<file path="config.mk">
export PLATFORM = ihp-sg13g2
export DESIGN_NAME = psg_write_scheduler
export DESIGN_NICKNAME = d
export VERILOG_FILES = /design/src/rtl/psg_write_scheduler.sv
export SDC_FILE = /design/constraint.sdc
export NUM_CORES = 1
export LEC_CHECK = 0
export BUFFER_PORTS_ARGS = -buffer_cell sg13g2_buf_4
export CAP_MARGIN = 5
export CORE_AREA = 22 22 111 114
export CTS_CLUSTER_DIAMETER = 150
export DETAILED_ROUTE_END_ITERATION = 8
export DIE_AREA = 0 0 133 136
export GPL_TIMING_DRIVEN = 0
export SYNTH_ARGS = -nofsm -noshare
export SYNTH_HDL_FRONTEND = slang
export SYNTH_SLANG_ARGS = --single-unit
</file>
<file path="constraint.sdc">
create_clock -name clk -period 1.3 [get_ports clk]
set_input_delay 0.065 -clock clk [delete_from_list [all_inputs] [get_ports clk]]
set_output_delay 0.065 -clock clk [all_outputs]
set_load 0.01 [all_outputs]
</file>
<file path="src/rtl/psg_write_scheduler.sv">
// Round-robin scheduler turning two requesters' logical commands into SN76489 latch/data byte writes.
// Define PSG_SHADOW_SKIP_EN to drop tone data bytes whose high bits match the last value written.
module psg_write_scheduler #(
  parameter int WRITE_GAP = 4,
  parameter int NUM_REQ   = 2
) (
  input  logic                  clk,
  input  logic                  reset,
  input  logic [NUM_REQ-1:0]    req_valid,
  output logic [NUM_REQ-1:0]    req_ready,
  input  logic [2*NUM_REQ-1:0]  req_chan,
  input  logic [NUM_REQ-1:0]    req_attn,
  input  logic [10*NUM_REQ-1:0] req_value,
  output logic [7:0]            psg_data,
  output logic                  psg_we_n,
  output logic                  busy
);

`ifdef PSG_SHADOW_SKIP_EN
  localparam bit SKIP_EN = 1'b1;
`else
  localparam bit SKIP_EN = 1'b0;
`endif

  localparam logic [7:0] GAP_LOAD = 8'(WRITE_GAP - 1);

  typedef enum logic [1:0] {IDLE, LATCH, GAP, DATA} state_t;

  state_t     state;
  logic       ptr;
  logic [7:0] gap_cnt;
  logic [1:0] cmd_chan;
  logic [5:0] cmd_hi;
  logic       data_pend;
  logic [5:0] shadow [4];

  logic [1:0] grant;
  logic       sel;
  logic [1:0] s_chan;
  logic       s_attn;
  logic [9:0] s_val;
  logic       s_tone;
  logic       s_pend;
  logic [7:0] latch_byte;

  // Grant only in IDLE and never while reset is held.
  always_comb begin
    grant = 2'b00;
    if (state == IDLE && !reset) begin
      case (req_valid)
        2'b01:   grant = 2'b01;
        2'b10:   grant = 2'b10;
        2'b11:   grant = ptr ? 2'b10 : 2'b01;
        default: grant = 2'b00;
      endcase
    end
  end

  assign req_ready = grant;
  assign sel       = grant[1];
  assign s_chan    = sel ? req_chan[3:2]    : req_chan[1:0];
  assign s_attn    = sel ? req_attn[1]      : req_attn[0];
  assign s_val     = sel ? req_value[19:10] : req_value[9:0];
  assign s_tone    = !s_attn && (s_chan != 2'd3);
  assign s_pend    = s_tone && !(SKIP_EN && (s_val[9:4] == shadow[s_chan]));
  assign busy      = (state != IDLE);

  always_comb begin
    if (s_attn)
      latch_byte = {1'b1, s_chan, 1'b1, s_val[3:0]};
    else if (s_chan == 2'd3)
      latch_byte = {5'b11100, s_val[2:0]};
    else
      latch_byte = {1'b1, s_chan, 1'b0, s_val[3:0]};
  end

  always_ff @(posedge clk or posedge reset) begin
    if (reset) begin
      state     <= IDLE;
      ptr       <= 1'b0;
      gap_cnt   <= 8'd0;
      cmd_chan  <= 2'd0;
      cmd_hi    <= 6'd0;
      data_pend <= 1'b0;
      psg_data  <= 8'h00;
      psg_we_n  <= 1'b1;
      for (int i = 0; i < 4; i++) shadow[i] <= 6'd0;
    end else begin
      case (state)
        IDLE: begin
          if (|grant) begin
            cmd_chan  <= s_chan;
            cmd_hi    <= s_val[9:4];
            data_pend <= s_pend;
            ptr       <= ~sel;
            psg_data  <= latch_byte;
            psg_we_n  <= 1'b0;
            state     <= LATCH;
          end
        end
        LATCH: begin
          psg_we_n <= 1'b1;
          gap_cnt  <= GAP_LOAD;
          state    <= GAP;
        end
        GAP: begin
          if (gap_cnt == 8'd0) begin
            if (data_pend) begin
              data_pend        <= 1'b0;
              psg_data         <= {2'b00, cmd_hi};
              psg_we_n         <= 1'b0;
              shadow[cmd_chan] <= cmd_hi;
              state            <= DATA;
            end else begin
              state <= IDLE;
            end
          end else begin
            gap_cnt <= gap_cnt - 8'd1;
          end
        end
        DATA: begin
          psg_we_n <= 1'b1;
          gap_cnt  <= GAP_LOAD;
          state    <= GAP;
        end
        default: state <= IDLE;
      endcase
    end
  end

endmodule

</file>
== Word level (Yosys, flattened, before mapping) ==
Index checks and enable logic that the tools add are counted.
Widths: inputs -> output; s select.

* Input bits: 30
* Flip-flop bits (word level): 27

* Equality and inequality tests: 12
* Mux-type cells: 25
* Bitwise operators: 1
* Reduce and logical (&&, ||, !) cells: 17
* Add/sub/neg operators: 1

{| class="wikitable"
|+ Operators by type and width
! kind !! number
|-
| $mux 8 || 4
|-
| $pmux 8 s2 || 2
|-
| $mux 7 || 2
|-
| $mux 2 || 6
|-
| $pmux 2 s3 || 2
|-
| $eq 2x2->1 const B || 5
|-
| $mux 10 || 1
|-
| $logic_not 8->1 || 1
|-
| $ne 2x2->1 const B || 4
|-
| $sub 8x1->8 const B || 1
|-
| $mux 1 || 6
|-
| $reduce_and 2->1 || 3
|-
| $reduce_and 3->1 || 2
|-
| $reduce_bool 2->1 || 3
|-
| $eq 2x1->1 const B || 2
|-
| $reduce_and 4->1 || 1
|-
| $reduce_or 2->1 || 2
|-
| $pmux 1 s3 || 1
|-
| $logic_and 1x1->1 || 2
|-
| $logic_not 1->1 || 2
|-
| $logic_not 2->1 || 1
|-
| $ne 2x1->1 const B || 1
|-
| $pmux 1 s2 || 1
|-
| $not 1->1 || 1
|}

== Logic depth before layout (Yosys ltp) ==
* Word-level depth: 9
* Gate-level depth with buffers: 7

== Worst setup path before layout ==
No wires, ideal clock.

* Path kind: register to register
* From: register state[1]
* To: register psg_data[0]
* Slack: 0.151 ns
* Data required time: 1.178 ns
* Stages on the path, launching flop included: 8
* Arrival: 1.028 ns
* Path through: dfrbpq_1 > nor3_1 > nand3_1 > buf_4 > inv_4 > mux2_1 > mux2_1 > mux2_1

* Longest elaborated chain between the ends: 8

{| class="wikitable"
|+ Ends and longest elaborated chain
! what !! RTL line !! RTL
|-
| start: declaration || 29 || <nowiki>state_t state;</nowiki>
|-
| start signal: assignment || 79 || <nowiki>state <= IDLE;</nowiki>
|-
| start signal: assignment || 98 || <nowiki>state <= LATCH;</nowiki>
|-
| start signal: assignment || 104 || <nowiki>state <= GAP;</nowiki>
|-
| $logic_not 2->1 * || 49 || <nowiki>if (state == IDLE && !reset) begin</nowiki>
|-
| $logic_and 1x1->1 * || 49 ||
|-
| $mux 2 * || 49 ||
|-
| named net req_ready[1] || 10 || <nowiki>output logic [NUM_REQ-1:0] req_ready,</nowiki>
|-
| $mux 10 || 63 || <nowiki>assign s_val = sel ? req_value[19:10] : req_value[9:0];</nowiki>
|-
| $mux 7 || 71 || <nowiki>else if (s_chan == 2'd3)</nowiki>
|-
| $mux 7 || 69 || <nowiki>if (s_attn)</nowiki>
|-
| $mux 8 || 91 || <nowiki>if (|grant) begin</nowiki>
|-
| $pmux 8 s2 || 89 || <nowiki>case (state)</nowiki>
|-
| end signal: assignment || 96 || <nowiki>psg_data <= latch_byte;</nowiki>
|-
| end signal: assignment || 110 || <nowiki>psg_data <= {2'b00, cmd_hi};</nowiki>
|-
| end: declaration || 14 || <nowiki>output logic [7:0] psg_data,</nowiki>
|}

Mark *: on every way through the listed nets, which the timed path passes. The rest lies on a longest branch. The select of a mux whose other input is x is not followed.
A chain may end at the register's enable or synchronous reset.

== Worst setup path in the final report ==
* From: register state[1]
* To: register psg_data[2]

* Longest elaborated chain between the ends: 8

{| class="wikitable"
|+ Ends and longest elaborated chain
! what !! RTL line
|-
| $logic_not 2->1 || 49, 89
|-
| $logic_and 1x1->1 || 49
|-
| $mux 2 || 49
|-
| $mux 10 || 63
|-
| $mux 7 || 71
|-
| $mux 7 || 69
|-
| $mux 8 || 91
|-
| $pmux 8 s2 || 89
|}

Parallel ways exist; a longest one is shown, timed or not. The select of a mux whose other input is x is not followed.

==> reports/results.ini <==
[setup_path]
worst_setup_path_start_kind=register
worstSetupEndpointType=register
reg2reg_to=psg_data[2]$_DFFE_PP0P_
critPathMaxFanout=8
r2r_slack_ns=0.07
setup.worst_path.start=state[1]$_DFFE_PP0P_
reg2reg_from=state[1]$_DFFE_PP0P_
rr_worst_depth=8
crit_type=reg -> reg
required_ns=1.38
worstPathArrival_ns=1.32

[place]
io_buffer_count=41
gp_congestion=0.5641
post-dp-hpwl_um=4187
place_inst=181

[yosys]
synth_commonest_cells=mux2_1 (33), dfrbpq_1 (27), a21oi_1 (11)
syn_avg_cell_area_um2=19.37
synth.cell_area_mm2=0.002576
ys_seq_area_frac=0.5134
yosysUniqueCellTypes=24
yosysTopAreaCell=dfrbpq_1
yosysTopAreaCellShare=0.5134
ys_ff_latch=27
synthFlopType=dfrbpq_1
synth_fp_nets=163
synth_cells=133
synth.most_common_cell=mux2_1
yosysWarningCount=1
ys_top_cells_by_area=dfrbpq_1 (51%), mux2_1 (23%), a21oi_1 (3.9%), nor2_1 (2.5%), nand2_1 (2.3%)

[sta]
max_freq_mhz=811.6
skew_ns=0.004795
drv_slew=0
worst_slew_pin_slew_ns=0.3220
fin_crit_ns=1.232
rsz0062_at_grt=no
fanout_violations=0
period_share=0.9478
tns_ns=0
setup-violations-final=0
finalHoldViolCount=0
maxSlewHeadroom=0.8716
whs_ns=0.05755

[floorplanning]
io-pin-count=42
core_area_mm2=0.008056
start_util=0.3198
die_h_um=136
die_area_mm2=0.01809
std_cell_rows=24
fp.dieW_um=133
n_tap_cell=0

[cts]
clockRootBuffer=buf_4
cts-buffers-inserted=5
clockBufferDepth=2
clock_latency_ns=0.20
clkTransAtPathRegs_ns=0.05
cts_tree=done
h-tree-depth=2
cts_sinks=27

[min_path]
hp-start=req_value[16]
holdPathStages=2
min_to=cmd_hi[2]$_DFFE_PP0P_
min_path_type=in -> reg

[cells_and_area]
fill_cells=514
diodes=0
drive_gt1_frac=0.3069
area_growth_pct=29.65
layout.nets=220
stdcell_count=189
postLayoutCoreUtil=0.4146

[detailed_routing]
ant_nets=0
drc_errors=0
viasPerCell=5.630
dr.first_iter.drc_count=31
wire_per_inst_um=26.61
first_pass_iters=4
vias=1064
wirelength_um=5029

[power]
p_per_area_mw_per_mm2=913.4
max-vdd-ir-drop_mv=11.06
power_uw=3051
p_leak_uw=0.3132

[outcome]
status=finished clean

[global_route]
grt_pass1_vias=1246
antenna_found_initial=0
track_usage=0.04027
grt_overflow=0
grt_max_degree=9
grt_first_pass_wirelength_um=7941

[run]
drv_cap=0

## registers in the layout, summed over array words and instances (netlist names)
name,count
gap_cnt,8
psg_data,8
cmd_hi,6
state,2
data_pend,1
psg_we_n,1
ptr,1
## kinds of logic (layout without fill, tap and decap cells)
family                    count (synthesis)  in the layout  share of synthesized area
and+or+nand+nor                          40             40                     0.1415
muxes                                    33             33                     0.2324
DFF                                      27             27                     0.5134
AOI/OAI and AO/OA                        17             17                    0.06127
buffers and inverters                    14             70                    0.04014
xor gates and xnor gates                  2              2                    0.01127
## metrics by stage
stage               cell area, um2  setup WS [ns]
finish                        3340        0.06792
global route                  3340       0.006290
CTS                           3320       0.003291
detailed placement            3222        -0.2155
global placement              3172       0.006518
floorplan                     2576         0.1506
## worst max path at each step
stage | to | slack (ns) | cells after the start
after global routing | psg_data[0]$_DFFE_PP0P_ | 0.006 | 6
after detailed placement | psg_data[4]$_DFFE_PP0P_ | -0.22 | 8
after floorplan | psg_data[0]$_DFFE_PP0P_ | 0.15 | 7
after CTS | psg_data[2]$_DFFE_PP0P_ | 0.003 | 8
final | psg_data[2]$_DFFE_PP0P_ | 0.07 | 8
after global placement | psg_data[2]$_DFFE_PP0P_ | 0.007 | 7
## layout make-up
type / instances / area, um2 / area share
Buffer: 4 / 43.55 / 0.01304
Inverter: 10 / 59.88 / 0.01793
Clock buffer: 5 / 72.58 / 0.02173
Multi-Input combinational cell: 92 / 1158 / 0.3466
Sequential cell: 27 / 1326 / 0.3971
Timing Repair Buffer: 50 / 675.0 / 0.2021
Clock inverter: 1 / 5.443 / 0.001630
## placed cells by master (no fill, tap or decap), drive strengths merged
cell,Yosys,final
buf,4,59
mux2,33,33
dfrbpq,27,27
a21oi,11,11
inv,10,11
nor2,10,10
nand2,8,8
o21ai,5,5
or2,4,4
nor4,4,4
nor3,4,4
nand2b,3,3
nand3,3,3
xnor2,2,2
or4,1,1
nor2b,1,1
or3,1,1
a21o,1,1
and2,1,1
## repair_timing
action | 4_1_cts | 5_1_grt
hold buffers | 0 | 0
setup buffers | 0 | 2
cloned | 0 | 0
gates resized for setup | 6 | 1
setup endpoints to repair | 9 | 8
pin swaps | 0 | 2
## report_power, final
group | switching, uW | total [uW] | internal, uW
registers | 130 | 1700 | 1570
logic | 393 | 1030 | 642
clock network | 173 | 318 | 145
## routing by layer
metal   wire length (um)  vias up  part of all wire  GRT usage
Metal5                 0        -                 0          0
Metal4                 2        0           0.00040          0
Metal3              2617        2              0.52    0.07561
Metal2              2408      466              0.48    0.08656
Metal1                 -      596                 -          -
## critical path, cell delays in order (launching register included)
cell and delay [ns]:
dfrbpq_2 0.23, nor3_2 0.10, nand3_1 0.10, buf_4 0.10
buf_4 0.11, inv_4 0.07, mux2_1 0.17, mux2_1 0.13
mux2_1 0.11
No activity file was read; power rests on OpenSTA's default activity.
